==> src/rtl/sys_cfg_pkg.sv <==
// ============================================================================
//  sys_cfg_pkg
//  Shared constants and index helpers for the system config register file.
//  Revision: 1.0
// ============================================================================
`default_nettype none

package sys_cfg_pkg;

  localparam int ERR_CNT_W       = 16;
  localparam int ILLEGAL_RD_DATA = 0;

  function automatic int clog2(input int value);
    int r;
    r = 0;
    for (int i = 0; i < 31; i++) begin
      if ((1 << i) < value) r = i + 1;
    end
    return r;
  endfunction

  function automatic int stat_base(input int num_ctrl);
    return num_ctrl;
  endfunction

  function automatic int err_idx(input int num_ctrl, input int num_stat);
    return num_ctrl + num_stat;
  endfunction

  function automatic int commit_idx(input int num_ctrl, input int num_stat);
    return num_ctrl + num_stat + 1;
  endfunction

endpackage

`default_nettype wire

==> src/rtl/sys_cfg_byte_reg.sv <==
// ============================================================================
//  sys_cfg_byte_reg
//  One data word with per-byte-lane write enables and a reset value.
//  Revision: 1.0
// ============================================================================
`default_nettype none

module sys_cfg_byte_reg #(
  parameter int                    DATA_WIDTH = 32,
  parameter int                    BYTE_NUM   = DATA_WIDTH / 8,
  parameter logic [DATA_WIDTH-1:0] RST_VAL    = '0
) (
  input  logic                  clk,
  input  logic                  rst,
  input  logic [BYTE_NUM-1:0]   i_we,
  input  logic [DATA_WIDTH-1:0] i_din,
  output logic [DATA_WIDTH-1:0] o_q
);

  logic [DATA_WIDTH-1:0] r_q;

  always_ff @(posedge clk) begin
    if (rst) begin
      r_q <= RST_VAL;
    end else begin
      for (int b = 0; b < BYTE_NUM; b++) begin
        if (i_we[b]) r_q[b*8 +: 8] <= i_din[b*8 +: 8];
      end
    end
  end

  assign o_q = r_q;

endmodule

`default_nettype wire

==> src/rtl/sys_cfg_regfile.sv <==
// ============================================================================
//  sys_cfg_regfile
//  BRAM-port config register file: RW control, RO status, error counter.
//  Optional shadow/commit staging when SYS_CFG_SHADOW_EN is defined.
//  Revision: 1.0
// ============================================================================
`default_nettype none

module sys_cfg_regfile
  import sys_cfg_pkg::*;
#(
  parameter int                             ADDR_WIDTH = 32,
  parameter int                             DATA_WIDTH = 32,
  parameter int                             BYTE_NUM   = DATA_WIDTH / 8,
  parameter logic [ADDR_WIDTH-1:0]          BASE_ADDR  = '0,
  parameter int                             NUM_CTRL   = 8,
  parameter int                             NUM_STAT   = 4,
  parameter logic [NUM_CTRL*DATA_WIDTH-1:0] CTRL_RST   = '0
) (
  input  logic                           clk,
  input  logic                           rst,
  input  logic                           bram_en,
  input  logic [BYTE_NUM-1:0]            bram_we,
  input  logic [ADDR_WIDTH-1:0]          bram_addr,
  input  logic [DATA_WIDTH-1:0]          bram_din,
  output logic [DATA_WIDTH-1:0]          bram_dout,
  output logic [NUM_CTRL*DATA_WIDTH-1:0] ctrl_regs,
  output logic [NUM_CTRL-1:0]            ctrl_wr_pulse,
  input  logic [NUM_STAT*DATA_WIDTH-1:0] stat_regs,
  output logic [ERR_CNT_W-1:0]           err_cnt
);

  localparam int                    c_lsb       = clog2(BYTE_NUM);
  localparam logic [ADDR_WIDTH-1:0] c_stat_base = ADDR_WIDTH'(stat_base(NUM_CTRL));
  localparam logic [ADDR_WIDTH-1:0] c_err_idx   = ADDR_WIDTH'(err_idx(NUM_CTRL, NUM_STAT));

  logic [ADDR_WIDTH:0]                  w_diff;
  logic [ADDR_WIDTH-1:0]                w_idx;
  logic                                 w_below, w_wr, w_rd;
  logic                                 w_in_ctrl, w_in_stat, w_in_err;
  logic                                 w_legal, w_illegal, w_clr;
  logic [NUM_CTRL-1:0][BYTE_NUM-1:0]    w_lane_we;
  logic [NUM_CTRL-1:0]                  w_ctrl_hit;
  logic [NUM_CTRL*DATA_WIDTH-1:0]       w_view;
  logic [DATA_WIDTH-1:0]                w_rd_data;
  logic [ERR_CNT_W-1:0]                 r_err_cnt;
  logic [DATA_WIDTH-1:0]                r_dout;
  logic [NUM_CTRL-1:0]                  r_pulse;

  // The extra MSB of the subtraction is the borrow: set when below BASE_ADDR.
  assign w_diff    = {1'b0, bram_addr} - {1'b0, BASE_ADDR};
  assign w_below   = w_diff[ADDR_WIDTH];
  assign w_idx     = w_diff[ADDR_WIDTH-1:0] >> c_lsb;
  assign w_wr      = bram_en && (bram_we != '0);
  assign w_rd      = bram_en && (bram_we == '0);
  assign w_in_ctrl = !w_below && (w_idx < c_stat_base);
  assign w_in_stat = !w_below && (w_idx >= c_stat_base) && (w_idx < c_err_idx);
  assign w_in_err  = !w_below && (w_idx == c_err_idx);
  assign w_clr     = w_wr && w_in_err;
  assign w_illegal = bram_en && !w_legal;

`ifdef SYS_CFG_SHADOW_EN
  localparam logic [ADDR_WIDTH-1:0] c_cmt_idx = ADDR_WIDTH'(commit_idx(NUM_CTRL, NUM_STAT));
  logic                w_in_cmt, w_commit;
  logic [NUM_CTRL-1:0] r_dirty;

  assign w_in_cmt = !w_below && (w_idx == c_cmt_idx);
  assign w_commit = w_wr && w_in_cmt && bram_din[0];
  assign w_legal  = w_in_ctrl || w_in_err || w_in_cmt || (w_in_stat && w_rd);

  always_ff @(posedge clk) begin
    if (rst) begin
      r_dirty <= '0;
      r_pulse <= '0;
    end else begin
      r_dirty <= w_commit ? '0 : (r_dirty | w_ctrl_hit);
      r_pulse <= w_commit ? r_dirty : '0;
    end
  end
`else
  assign w_legal = w_in_ctrl || w_in_err || (w_in_stat && w_rd);

  always_ff @(posedge clk) begin
    if (rst) r_pulse <= '0;
    else     r_pulse <= w_ctrl_hit;
  end
`endif

  always_comb begin
    for (int i = 0; i < NUM_CTRL; i++) begin
      w_lane_we[i]  = (w_wr && w_in_ctrl && (w_idx == ADDR_WIDTH'(i))) ? bram_we : '0;
      w_ctrl_hit[i] = |w_lane_we[i];
    end
  end

  generate
    for (genvar gi = 0; gi < NUM_CTRL; gi++) begin : g_ctrl
`ifdef SYS_CFG_SHADOW_EN
      logic [DATA_WIDTH-1:0] w_shadow;
      sys_cfg_byte_reg #(
        .DATA_WIDTH (DATA_WIDTH),
        .BYTE_NUM   (BYTE_NUM),
        .RST_VAL    (CTRL_RST[gi*DATA_WIDTH +: DATA_WIDTH])
      ) u_shadow (
        .clk   (clk),
        .rst   (rst),
        .i_we  (w_lane_we[gi]),
        .i_din (bram_din),
        .o_q   (w_shadow)
      );
      sys_cfg_byte_reg #(
        .DATA_WIDTH (DATA_WIDTH),
        .BYTE_NUM   (BYTE_NUM),
        .RST_VAL    (CTRL_RST[gi*DATA_WIDTH +: DATA_WIDTH])
      ) u_ctrl (
        .clk   (clk),
        .rst   (rst),
        .i_we  ({BYTE_NUM{w_commit}}),
        .i_din (w_shadow),
        .o_q   (ctrl_regs[gi*DATA_WIDTH +: DATA_WIDTH])
      );
      assign w_view[gi*DATA_WIDTH +: DATA_WIDTH] = w_shadow;
`else
      sys_cfg_byte_reg #(
        .DATA_WIDTH (DATA_WIDTH),
        .BYTE_NUM   (BYTE_NUM),
        .RST_VAL    (CTRL_RST[gi*DATA_WIDTH +: DATA_WIDTH])
      ) u_ctrl (
        .clk   (clk),
        .rst   (rst),
        .i_we  (w_lane_we[gi]),
        .i_din (bram_din),
        .o_q   (ctrl_regs[gi*DATA_WIDTH +: DATA_WIDTH])
      );
      assign w_view[gi*DATA_WIDTH +: DATA_WIDTH] = ctrl_regs[gi*DATA_WIDTH +: DATA_WIDTH];
`endif
    end
  endgenerate

  always_comb begin
    w_rd_data = DATA_WIDTH'(ILLEGAL_RD_DATA);
    for (int i = 0; i < NUM_CTRL; i++) begin
      if (w_in_ctrl && (w_idx == ADDR_WIDTH'(i))) w_rd_data = w_view[i*DATA_WIDTH +: DATA_WIDTH];
    end
    for (int j = 0; j < NUM_STAT; j++) begin
      if (w_in_stat && (w_idx == c_stat_base + ADDR_WIDTH'(j)))
        w_rd_data = stat_regs[j*DATA_WIDTH +: DATA_WIDTH];
    end
    if (w_in_err) w_rd_data = DATA_WIDTH'(r_err_cnt);
`ifdef SYS_CFG_SHADOW_EN
    if (w_in_cmt) w_rd_data = DATA_WIDTH'(r_dirty);
`endif
  end

  // A clearing write outranks any simultaneous increment.
  always_ff @(posedge clk) begin
    if (rst)                                  r_err_cnt <= '0;
    else if (w_clr)                           r_err_cnt <= '0;
    else if (w_illegal && (r_err_cnt != '1))  r_err_cnt <= r_err_cnt + 1'b1;
  end

  always_ff @(posedge clk) begin
    if (rst)       r_dout <= '0;
    else if (w_rd) r_dout <= w_illegal ? DATA_WIDTH'(ILLEGAL_RD_DATA) : w_rd_data;
  end

  assign bram_dout     = r_dout;
  assign ctrl_wr_pulse = r_pulse;
  assign err_cnt       = r_err_cnt;

endmodule

`default_nettype wire

==> config.mk <==
export PLATFORM = ihp-sg13g2
export DESIGN_NAME = sys_cfg_regfile
export DESIGN_NICKNAME = d
export VERILOG_FILES = /design/src/rtl/sys_cfg_pkg.sv /design/src/rtl/sys_cfg_byte_reg.sv /design/src/rtl/sys_cfg_regfile.sv
export SDC_FILE = /design/constraint.sdc
export NUM_CORES = 1
export LEC_CHECK = 0
export BUFFER_PORTS_ARGS = -buffer_cell sg13g2_buf_4
export CAP_MARGIN = 20
export CORE_UTILIZATION = 46
export CTS_CLUSTER_DIAMETER = 60
export DETAILED_ROUTE_END_ITERATION = 8
export GPL_ROUTABILITY_DRIVEN = 0
export PLACE_DENSITY = 0.78
export SYNTH_ARGS = -nofsm -noshare
export SYNTH_HDL_FRONTEND = slang
export SYNTH_SLANG_ARGS = --single-unit
==> constraint.sdc <==
create_clock -name clk -period 2.24 [get_ports clk]
set_clock_uncertainty 0.15 [all_clocks]
set_input_delay 0 -clock clk [delete_from_list [all_inputs] [get_ports clk]]
set_output_delay 0 -clock clk [all_outputs]
set_load 0.01 [all_outputs]
==> results of run 1 <==
==> Yosys cell counts (all sizes together) <==
| cell | count | area (um^2) |
|---|---|---|
| tiehi | 1 | 7.26 |
| a21oi | 290 | 2630 |
| nand4 | 31 | 337 |
| and3 | 14 | 178 |
| and2 | 48 | 435 |
| nor2 | 47 | 345 |
| mux4 | 2 | 76.2 |
| xnor2 | 1 | 14.5 |
| nand2b | 11 | 99.8 |
| or2 | 13 | 118 |
| nand2 | 516 | 3750 |
| or4 | 1 | 14.5 |
| buf | 239 | 2400 |
| nand3 | 105 | 953 |
| nor3 | 28 | 254 |
| and4 | 5 | 72.6 |
| inv | 29 | 158 |
| a22oi | 125 | 1360 |
| mux2 | 44 | 798 |
| nand3b | 2 | 25.4 |
| a21o | 15 | 192 |
| o21ai | 37 | 336 |
| dfrbpq | 312 | 15300 |
| nor2b | 12 | 109 |
| nor4 | 25 | 490 |
| or3 | 1 | 12.7 |
| a221oi | 41 | 595 |
==> area by class of cell <==
type                       instances  area share
multi-input combinational       1414       0.295
timing repair buffer             872       0.250
clock inverter                    11     0.00162
clock buffer                      65      0.0590
inverter                          29     0.00352
tie                              312      0.0505
sequential                       312       0.341
==> flip-flops by register name, indices dropped and copies added, names as in the netlist <==
name	flops
err_cnt	16
ctrl_wr_pulse	8
bram_dout	32
g_ctrl.u_ctrl.o_q	256
==> tightest hold or removal path, cell delays in order <==
cell and delay (ns):
buf_4 0.09, buf_1 0.11, nand2b_1 0.19, nor3_1 0.08
==> timing repair <==
action,in CTS,in global routing
resized for setup,0,5
endpoints found under the setup margin,0,13
hold endpoints to repair,298,0
setup buffers,0,0
hold buffers,115,0
==> path summary, 6_finish.rpt <==
check	from	endpoint	slack, ns	cells after the start
worst max-delay path	bram_addr[17]	bram_dout[29]$_SDFFE_PP0P_	0.03	12
worst min-delay path	bram_addr[5]	ctrl_wr_pulse[6]$_SDFF_PP0_	0.03	4
worst max register to register	g_ctrl[1].u_ctrl.o_q[15]$_SDFFE_PP0P_	bram_dout[15]$_SDFFE_PP0P_	0.34	7
worst min register to register	bram_dout[31]$_SDFFE_PP0P_	bram_dout[31]$_SDFFE_PP0P_	0.14	2
==> power groups by stage <==
stage	combinational, mW	clock [mW]	sequential, mW
finish	0.763	5.63	7.55
global placement	0.613	0	7.62
CTS	0.730	5.61	7.55
detailed placement	0.622	0	7.62
floorplan	0.293	0	7.62
global route	0.810	5.84	7.55
==> stage by stage <==
step / hold WS (ns) / std cells / cell area (um^2) / utilization
3_3_place_gp: 0.0433 / 2824 / 40200 / 0.604
3_5_place_dp: 0.0421 / 2824 / 40200 / 0.604
6_report: 0.0349 / 3015 / 44800 / 0.673
2_1_floorplan: -0.0362 / 2306 / 33300 / -
5_1_grt: 0.0454 / 3015 / 44800 / 0.673
4_1_cts: 0.0218 / 3015 / 44800 / 0.673
==> routing by layer <==
metal | track usage | wire (um) | vias to the layer above
Metal5 | 0.000439 | 229 | -
Metal4 | 0.00793 | 7480 | 22
Metal3 | 0.258 | 50000 | 1060
Metal2 | 0.384 | 51800 | 8982
Metal1 | - | - | 8862
==> cell families after synthesis <==
kind of cell | synth area share
mux | 0.0282
flops | 0.492
simple gates | 0.232
xor+xnor | 0.000468
compound gates | 0.165
buf+inv | 0.0823
other cells | 0.000234
==> flow_summary.json, run 1 <==
{
  "status": "finished clean",
  "first_global_vias": 18200,
  "number_of_max_fanout_violations_in_the_final_report": 0,
  "switching_share": 0.164,
  "drc": 0,
  "share_clk_of_total_power": 0.404,
  "detailedPlace.worstSlack_ns": 0.177,
  "slew_headroom": 0.562,
  "cts_tree": "done",
  "synthesis.area_per_instance_um2": 15.6,
  "power_frac_comb": 0.055,
  "timing.critical_path.buf_inv": 7,
  "route.detailed.vias_per_inst": 6.28,
  "timing_worst_slew_pin_value_ns": 1.10,
  "dr_total_vias": 18900,
  "cts_sinks": 312,
  "power_leakage_nw": 1720,
  "total_track_usage": 0.159,
  "cp_data_arrival_time_ns": 2.25,
  "vdd_ir_drop_max_mv": 8.45,
  "commonest_cells_after_routing_fill_and_taps_aside": "515 x nand2_1, 509 x buf_4, 312 x dfrbpq_1, 312 x tiehi, 290 x a21oi_1",
  "worst_hold_path_type": "input port to flop",
  "route.final.wire_length_um": 109000,
  "global_route.overflow_total": 0,
  "critical_path_maximum_fanout": 8,
  "synth.lib_cells_used.distinct": 35,
  "grt_antenna_before_repair": 0,
  "finalWorstPathRequiredPeriod_ns": 2.21,
  "timing.final.max_slew_violations": 0,
  "rows": 68,
  "io_pins": 511,
  "post_synth_instance_area_mm2": 0.0310,
  "worst_slack_ns": 0.0301,
  "setup_tns_final_ns": 0,
  "critical-path-top-delay-family": "buffers and inverters",
  "critical-path-slowest-cell": "dlygate4sd3_1",
  "postSynthCellCount": 1995,
  "path_clk_slew_ns": 0.03,
  "hold_violations": 0,
  "critical_path_start_end_classification": "input port to flop",
  "cts-buffers-inserted": 54,
  "startpoint_type": "input port",
  "clockRootBuffer": "buf_8",
  "final_antenna_net_count": 0,
  "mostFrequentLayoutCell": "nand2_1",
  "p_switching_mw": 2.28,
  "yosysWarnings": 1,
  "n_tap_cell": 0,
  "clkLatencyLatePin_ns": 0.33,
  "grt_setup_unrepaired": "false",
  "fmaxAchievable_mhz": 453,
  "crit_path_frequent_cell": "buf_1",
  "final.fill_count": 3146,
  "initial_utilization": 0.466,
  "clk_path_buf_depth": 3,
  "finalSetupViolations": 0,
  "die-height_um": 295,
  "grt_pass1_wl_um": 154000,
  "post-route-period-util": 0.987,
  "route.detailed.wl_per_inst_um": 36.3,
  "area_delta_synth_final_pct": 44.4,
  "core_region_area_mm2": 0.0666,
  "cpPeakStageDelay_ns": 0.42,
  "antennaDiodeCount": 0,
  "ys_seq_area_frac": 0.492,
  "layout.area.seq_mm2": 0.0153,
  "post_dp_hpwl_um": 86600,
  "pin_count_of_the_biggest_net_entering_global_routing": 9,
  "power.density_mw_per_mm2": 311,
  "die_area_mm2": 0.0869,
  "critPathCaptureType": "flop",
  "internal_power_mw": 11.7,
  "timing.critical_path.cells": "buf_4 > nor4_1 > nand3_1 > buf_2 > nor2_1 > buf_1 > buf_1 > buf_1 > buf_1 > a22oi_1 > dlygate4sd3_1 > o21ai_1",
  "cts_htree_levels": 3,
  "io_buffer_count": 508,
  "report.power.total_mw": 14.0,
  "power_frac_seq": 0.541,
  "post_route_cells_drive_above_1_share": 0.212,
  "synth.ff_latch_count": 312,
  "cap_violations": 0,
  "multiInputGateArea_mm2": 0.0132,
  "layout.nets": 3194,
  "drt_pre_antenna_iters": 5,
  "chipWidth_um": 295,
  "drt_iter0_drc": 1691,
  "timing.critical_path.required_ns": 2.28
}
(Power assumes the default switching activity.)
==> run 2, diff against run 1 <==
--- a/config.mk
+++ b/config.mk
@@ -7,6 +7,8 @@
 export LEC_CHECK = 0
 export BUFFER_PORTS_ARGS = -buffer_cell sg13g2_buf_4
 export CAP_MARGIN = 20
+export CORE_ASPECT_RATIO = 0.7
+export CORE_MARGIN = 22
 export CORE_UTILIZATION = 46
 export CTS_CLUSTER_DIAMETER = 60
 export DETAILED_ROUTE_END_ITERATION = 8
==> flow_summary.json, run 2 (same netlist as run 1, synthesis figures left out) <==
{
  "status": "finished clean",
  "hold-worst-slack_ns": 0.0325,
  "die_area_mm2": 0.0926,
  "drt-metal2-wl_um": 52600,
  "drt_iter0_drc": 1588,
  "timing.final.max_slew_violations": 0,
  "finalWorstPathRequiredPeriod_ns": 2.17,
  "vdd_ir_drop_max_mv": 22.8,
  "route.final.wire_length_um": 114000,
  "mostFrequentLayoutCell": "buf_4",
  "antennaDiodeCount": 0,
  "cts_sinks": 312,
  "number_of_max_fanout_violations_in_the_final_report": 0,
  "clk_path_buf_depth": 3,
  "pin_count_of_the_biggest_net_entering_global_routing": 9,
  "drc": 0,
  "route.detailed.vias_per_inst": 6.25,
  "final_antenna_net_count": 0,
  "startpoint_type": "input port",
  "grt_pass1_wl_um": 161000,
  "initial_utilization": 0.465,
  "post-route-period-util": 0.969,
  "total_track_usage": 0.155,
  "chipWidth_um": 354,
  "metal4_wirelength_um": 6510,
  "critPathCaptureType": "flop",
  "grt_antenna_before_repair": 0,
  "final_cells": 2997,
  "switching_share": 0.165,
  "io_pins": 511,
  "rows": 57,
  "n_tap_cell": 0,
  "post_route_cells_drive_above_1_share": 0.217,
  "clkLatencyLatePin_ns": 0.27,
  "timing_worst_slew_pin_value_ns": 0.579,
  "power.density_mw_per_mm2": 311,
  "timing.critical_path.buf_inv": 5,
  "drt_pre_antenna_iters": 5,
  "hold_violations": 0,
  "critical_path_maximum_fanout": 8,
  "route.detailed.wl_per_inst_um": 38.1,
  "power_frac_seq": 0.541,
  "cp_data_arrival_time_ns": 2.15,
  "core_region_area_mm2": 0.0668,
  "timing.critical_path.required_ns": 2.22,
  "final.fill_count": 3209,
  "clockRootBuffer": "buf_16",
  "cap_violations": 0,
  "p_switching_mw": 2.30,
  "layout.nets": 3182,
  "worst_hold_path_type": "input port to flop",
  "critical_path_start_end_classification": "input port to flop",
  "dr_total_vias": 18700,
  "largest_register_ffs": 256,
  "first_global_vias": 18600,
  "timing.critical_path.cells": "dlygate4sd3_1 > buf_4 > inv_1 > or3_1 > buf_1 > nor4_2 > buf_2 > and2_1 > nand2_1 > a21oi_1",
  "critical-path-slowest-cell": "dlygate4sd3_1",
  "fmaxAchievable_mhz": 461,
  "power_leakage_nw": 1730,
  "area_delta_synth_final_pct": 44.4,
  "power_frac_comb": 0.055,
  "cts-buffers-inserted": 51,
  "io_buffer_count": 508,
  "cts_htree_levels": 3,
  "commonest_cells_after_routing_fill_and_taps_aside": "517 x buf_4, 514 x nand2_1, 312 x dfrbpq_1, 312 x tiehi, 290 x a21oi_1",
  "critical-path-top-delay-family": "simple AND/OR/NAND/NOR gates",
  "finalSetupViolations": 0,
  "cpPeakStageDelay_ns": 0.40,
  "internal_power_mw": 11.7,
  "post_dp_hpwl_um": 91500,
  "detail_route_metal3_wl_um": 54700,
  "die-height_um": 261,
  "share_clk_of_total_power": 0.403,
  "placedCellCount": 2820,
  "global_route.overflow_total": 0,
  "path_clk_slew_ns": 0.03,
  "setup_tns_final_ns": 0,
  "slew_headroom": 0.769,
  "cts_tree": "done"
}
==> run 2: final cells by class <==
type | instances | area (um^2) | share of cell area
Clock buffer | 58 | 2610 | 0.0582
Clock inverter | 9 | 70.8 | 0.00158
Inverter | 29 | 158 | 0.00352
Multi-Input combinational cell | 1414 | 13200 | 0.295
Sequential cell | 312 | 15300 | 0.341
Tie cell | 312 | 2260 | 0.0505
Timing Repair Buffer | 863 | 11200 | 0.251
==> run 2: metrics by stage <==
step	setup slack (ns)	utilization	cell area (um^2)	power, mW
final	0.0689	0.671	44800	14.0
after CTS	0.0516	0.671	44800	13.9
after global routing	-0.00694	0.671	44800	14.2
after floorplan	0.711	-	33300	7.91
after detailed placement	0.106	0.604	40300	8.25
after global placement	0.122	0.604	40300	8.24
==> run 2: tightest hold or removal path, delay by kind of cell <==
| kind | cells | cell delay (ns) |
|---|---|---|
| buf+inv | 1 | 0.07 |
| simple gates | 2 | 0.14 |
| compound gates | 2 | 0.18 |
==> run 2: what timing repair did <==
action	CTS	global route
setup buffers	0	1
hold buffers	109	0
resized for setup	0	5
endpoints found under the hold margin	299	0
endpoints found under the setup margin	0	27
==> run 2: final timing paths <==
kind                                   start                                    end  slack [ns]  cells past startpoint
setup / recovery                     bram_en  g_ctrl[4].u_ctrl.o_q[29]$_SDFFE_PP0P_        0.07                     10
setup reg to reg     err_cnt[0]$_SDFFE_PP0P_                err_cnt[5]$_SDFFE_PP0P_        0.25                      8
hold / removal                 stat_regs[14]             bram_dout[14]$_SDFFE_PP0P_        0.03                      5
hold reg to reg   bram_dout[28]$_SDFFE_PP0P_             bram_dout[28]$_SDFFE_PP0P_        0.14                      2
==> run 2: power by group through the flow <==
stage          Clock, mW  Sequential (mW)  Combinational [mW]
5_1_grt             5.79             7.55               0.816
3_5_place_dp           0             7.62               0.629
4_1_cts             5.60             7.56               0.738
6_report            5.63             7.56               0.772
3_3_place_gp           0             7.62               0.620
2_1_floorplan          0             7.62               0.293
==> run 2: routing by layer <==
metal / track usage / vias up / share of wire
Metal5: 0.000804 / - / 0.0044
Metal3: 0.268 / 950 / 0.48
Metal1: - / 8826 / -
Metal2: 0.352 / 8928 / 0.46
Metal4: 0.00874 / 38 / 0.057
==> run 3, diff against run 2 <==
--- a/config.mk
+++ b/config.mk
@@ -5,6 +5,7 @@
 export SDC_FILE = /design/constraint.sdc
 export NUM_CORES = 1
 export LEC_CHECK = 0
+export ABC_AREA = 1
 export BUFFER_PORTS_ARGS = -buffer_cell sg13g2_buf_4
 export CAP_MARGIN = 20
 export CORE_ASPECT_RATIO = 0.7
==> flow_summary.json, run 3 <==
{
  "status": "finished clean",
  "route.final.wire_length_um": 111000,
  "post_synth_and_or_nand_nor_area_fraction": 0.220,
  "number_of_max_fanout_violations_in_the_final_report": 0,
  "post_synth_mux_area_share": 0,
  "layout.nets": 3495,
  "clockRootBuffer": "buf_16",
  "yosys.area_share.xor_xnor": 0.00416,
  "critical-path-slowest-cell": "dlygate4sd3_1",
  "worst_slack_ns": 0.131,
  "post_route_cells_drive_above_1_share": 0.198,
  "synth.lib_cells_used.distinct": 30,
  "cpPeakStageDelay_ns": 0.38,
  "detailedPlace.worstSlack_ns": 0.156,
  "final.fill_count": 3263,
  "synth_comb_area_leader": "simple AND/OR/NAND/NOR gates",
  "io_pins": 511,
  "startpoint_type": "input port",
  "layout.area.seq_mm2": 0.0153,
  "drt-metal2-wl_um": 53900,
  "power_leakage_nw": 1720,
  "path_clk_slew_ns": 0.03,
  "final_cell_area_mm2": 0.0455,
  "final_core_util": 0.677,
  "rows": 57,
  "fmaxAchievable_mhz": 474,
  "dr_total_vias": 19500,
  "timing.critical_path.cells": "dlygate4sd3_1 > buf_4 > nor2_1 > nand2_1 > buf_1 > buf_1 > buf_1 > nor3_1 > nor2_1 > nand2_1 > nor2_1 > dlygate4sd3_1 > nand3_1 > nand2_1 > a21oi_1",
  "yosysMostFrequentCell": "a21oi_1",
  "drt_pre_antenna_iters": 5,
  "postSynthCellCount": 2272,
  "io_buffer_count": 508,
  "chipWidth_um": 356,
  "first_global_vias": 19100,
  "drc": 0,
  "dpl_cell_area_mm2": 0.0414,
  "antennaDiodeCount": 0,
  "commonest_cells_after_routing_fill_and_taps_aside": "523 x buf_4, 313 x a21oi_1, 312 x dfrbpq_1, 312 x tiehi, 293 x inv_1",
  "post_dp_hpwl_um": 90900,
  "timing.final.max_slew_violations": 0,
  "mostFrequentLayoutCell": "buf_4",
  "hold_violations": 0,
  "power.density_mw_per_mm2": 306,
  "cp_data_arrival_time_ns": 2.11,
  "grt_pass1_wl_um": 158000,
  "multiInputGateArea_mm2": 0.0125,
  "slew_headroom": 0.825,
  "pin_count_of_the_biggest_net_entering_global_routing": 9,
  "ys.flop_type": "dfrbpq_1",
  "area_delta_synth_final_pct": 44.9,
  "final_antenna_net_count": 0,
  "route.detailed.wl_per_inst_um": 33.7,
  "synth_compound_area_frac": 0.173,
  "largest_register_ffs": 256,
  "post_synth_instance_area_mm2": 0.0314,
  "timing.critical_path.required_ns": 2.24,
  "clk_path_buf_depth": 3,
  "worst_hold_path_type": "input port to flop",
  "cts_sinks": 312,
  "finalSetupViolations": 0,
  "critical_path_maximum_fanout": 8,
  "initial_utilization": 0.467,
  "finalWorstPathRequiredPeriod_ns": 2.11,
  "top_signal_layer_used": "Metal5",
  "synth_top_area_share": 0.487,
  "metal4_wirelength_um": 6650,
  "grt_setup_unrepaired": "false",
  "synthesis.area_per_instance_um2": 13.8,
  "die-height_um": 263,
  "cts_htree_levels": 3,
  "critPathCaptureType": "flop",
  "global_route.overflow_total": 0,
  "ys_top_cells_by_area": "dfrbpq_1 49%, a21oi_1 9.0%, o21ai_1 8.0%",
  "vdd_ir_drop_max_mv": 7.96,
  "grt_antenna_before_repair": 0,
  "largest_area_contributor_in_the_synthesized_netlist": "dfrbpq_1",
  "hold-worst-slack_ns": 0.0397,
  "die_area_mm2": 0.0935,
  "post-route-period-util": 0.942,
  "clkLatencyLatePin_ns": 0.28,
  "cap_violations": 0,
  "cts_tree": "done",
  "n_tap_cell": 0,
  "timing.critical_path.buf_inv": 6,
  "synth.ff_latch_count": 312,
  "detail_route_metal3_wl_um": 50700,
  "yosysWarnings": 1,
  "drt_iter0_drc": 1344,
  "setup_tns_final_ns": 0,
  "synth_commonest_cells": "313 x a21oi_1, 312 x dfrbpq_1, 289 x inv_1",
  "ys_seq_area_frac": 0.487,
  "total_track_usage": 0.150,
  "cts-buffers-inserted": 50,
  "timing_worst_slew_pin_value_ns": 0.439,
  "route.detailed.vias_per_inst": 5.89,
  "critical-path-top-delay-family": "buffers and inverters",
  "critical_path_start_end_classification": "input port to flop",
  "core_region_area_mm2": 0.0672
}
[run 3: cell types whose count changed after synthesis, moves of 66 or more]
| cell | change |
|---|---|
| nor2_1 | +76 |
| o21ai_1 | +240 |
| nor3_1 | +136 |
| nand3_1 | +66 |
| nand2_1 | -234 |
| a22oi_1 | -124 |
| inv_1 | +260 |
[run 3: cell families after synthesis]
logic type | count (synthesis)
AND/OR/NAND/NOR | 831
XOR/XNOR | 9
buffers and inverters | 524
AO/OA/AOI/OAI | 595
flip-flops | 312
other | 1
[run 3: stage by stage]
stage          power (mW)  cells
3_5_place_dp         8.19   3154
4_1_cts              13.9   3304
2_1_floorplan        7.90   2583
5_1_grt              14.1   3309
6_report             13.9   3309
3_3_place_gp         8.18   3154
[run 3: path summary, 6_finish.rpt]
check	startpoint	endpoint	slack [ns]	cells after the start
setup reg to reg	err_cnt[1]$_SDFFE_PP0P_	err_cnt[2]$_SDFFE_PP0P_	0.21	13
hold / removal	stat_regs[41]	bram_dout[9]$_SDFFE_PP0P_	0.04	7
hold reg to reg	g_ctrl[0].u_ctrl.o_q[17]$_SDFFE_PP0P_	g_ctrl[0].u_ctrl.o_q[17]$_SDFFE_PP0P_	0.15	2
setup / recovery	bram_addr[5]	bram_dout[6]$_SDFFE_PP0P_	0.13	15
[run 3: cell type report]
cell class              instances  area share
clock inverters                 6    0.000798
flip-flops and latches        312       0.336
multi-input cells            1435       0.274
tie cells                     312      0.0498
inverters                     298      0.0361
clock buffers                  59      0.0583
repair buffers                887       0.245
[run 3: tightest hold or removal path, stage by stage]
cell and delay, ns:
buf_4 0.06, inv_1 0.04, o21ai_1 0.10, nor2_1 0.05, nand3_1 0.04, nand2_1 0.05
a21oi_1 0.06
[run 3: what timing repair did]
item / CTS / global route
resized for setup: 0 / 3
setup buffers: 0 / 5
endpoints found under the hold margin: 288 / 0
setup endpoints to repair: 0 / 8
hold buffers: 85 / 0
[run 3: layer usage]
metal | vias up | GRT usage
Metal3 | 884 | 0.247
Metal2 | 9207 | 0.355
Metal5 | - | 0
Metal4 | 16 | 0.0106
Metal1 | 9379 | -
[run 3: report_power, final]
group	total, mW	internal, mW	switching, mW
Combinational	0.666	0.314	0.351
Sequential	7.57	7.56	0.00749
Clock	5.67	3.80	1.87
Total	13.9	11.7	2.23
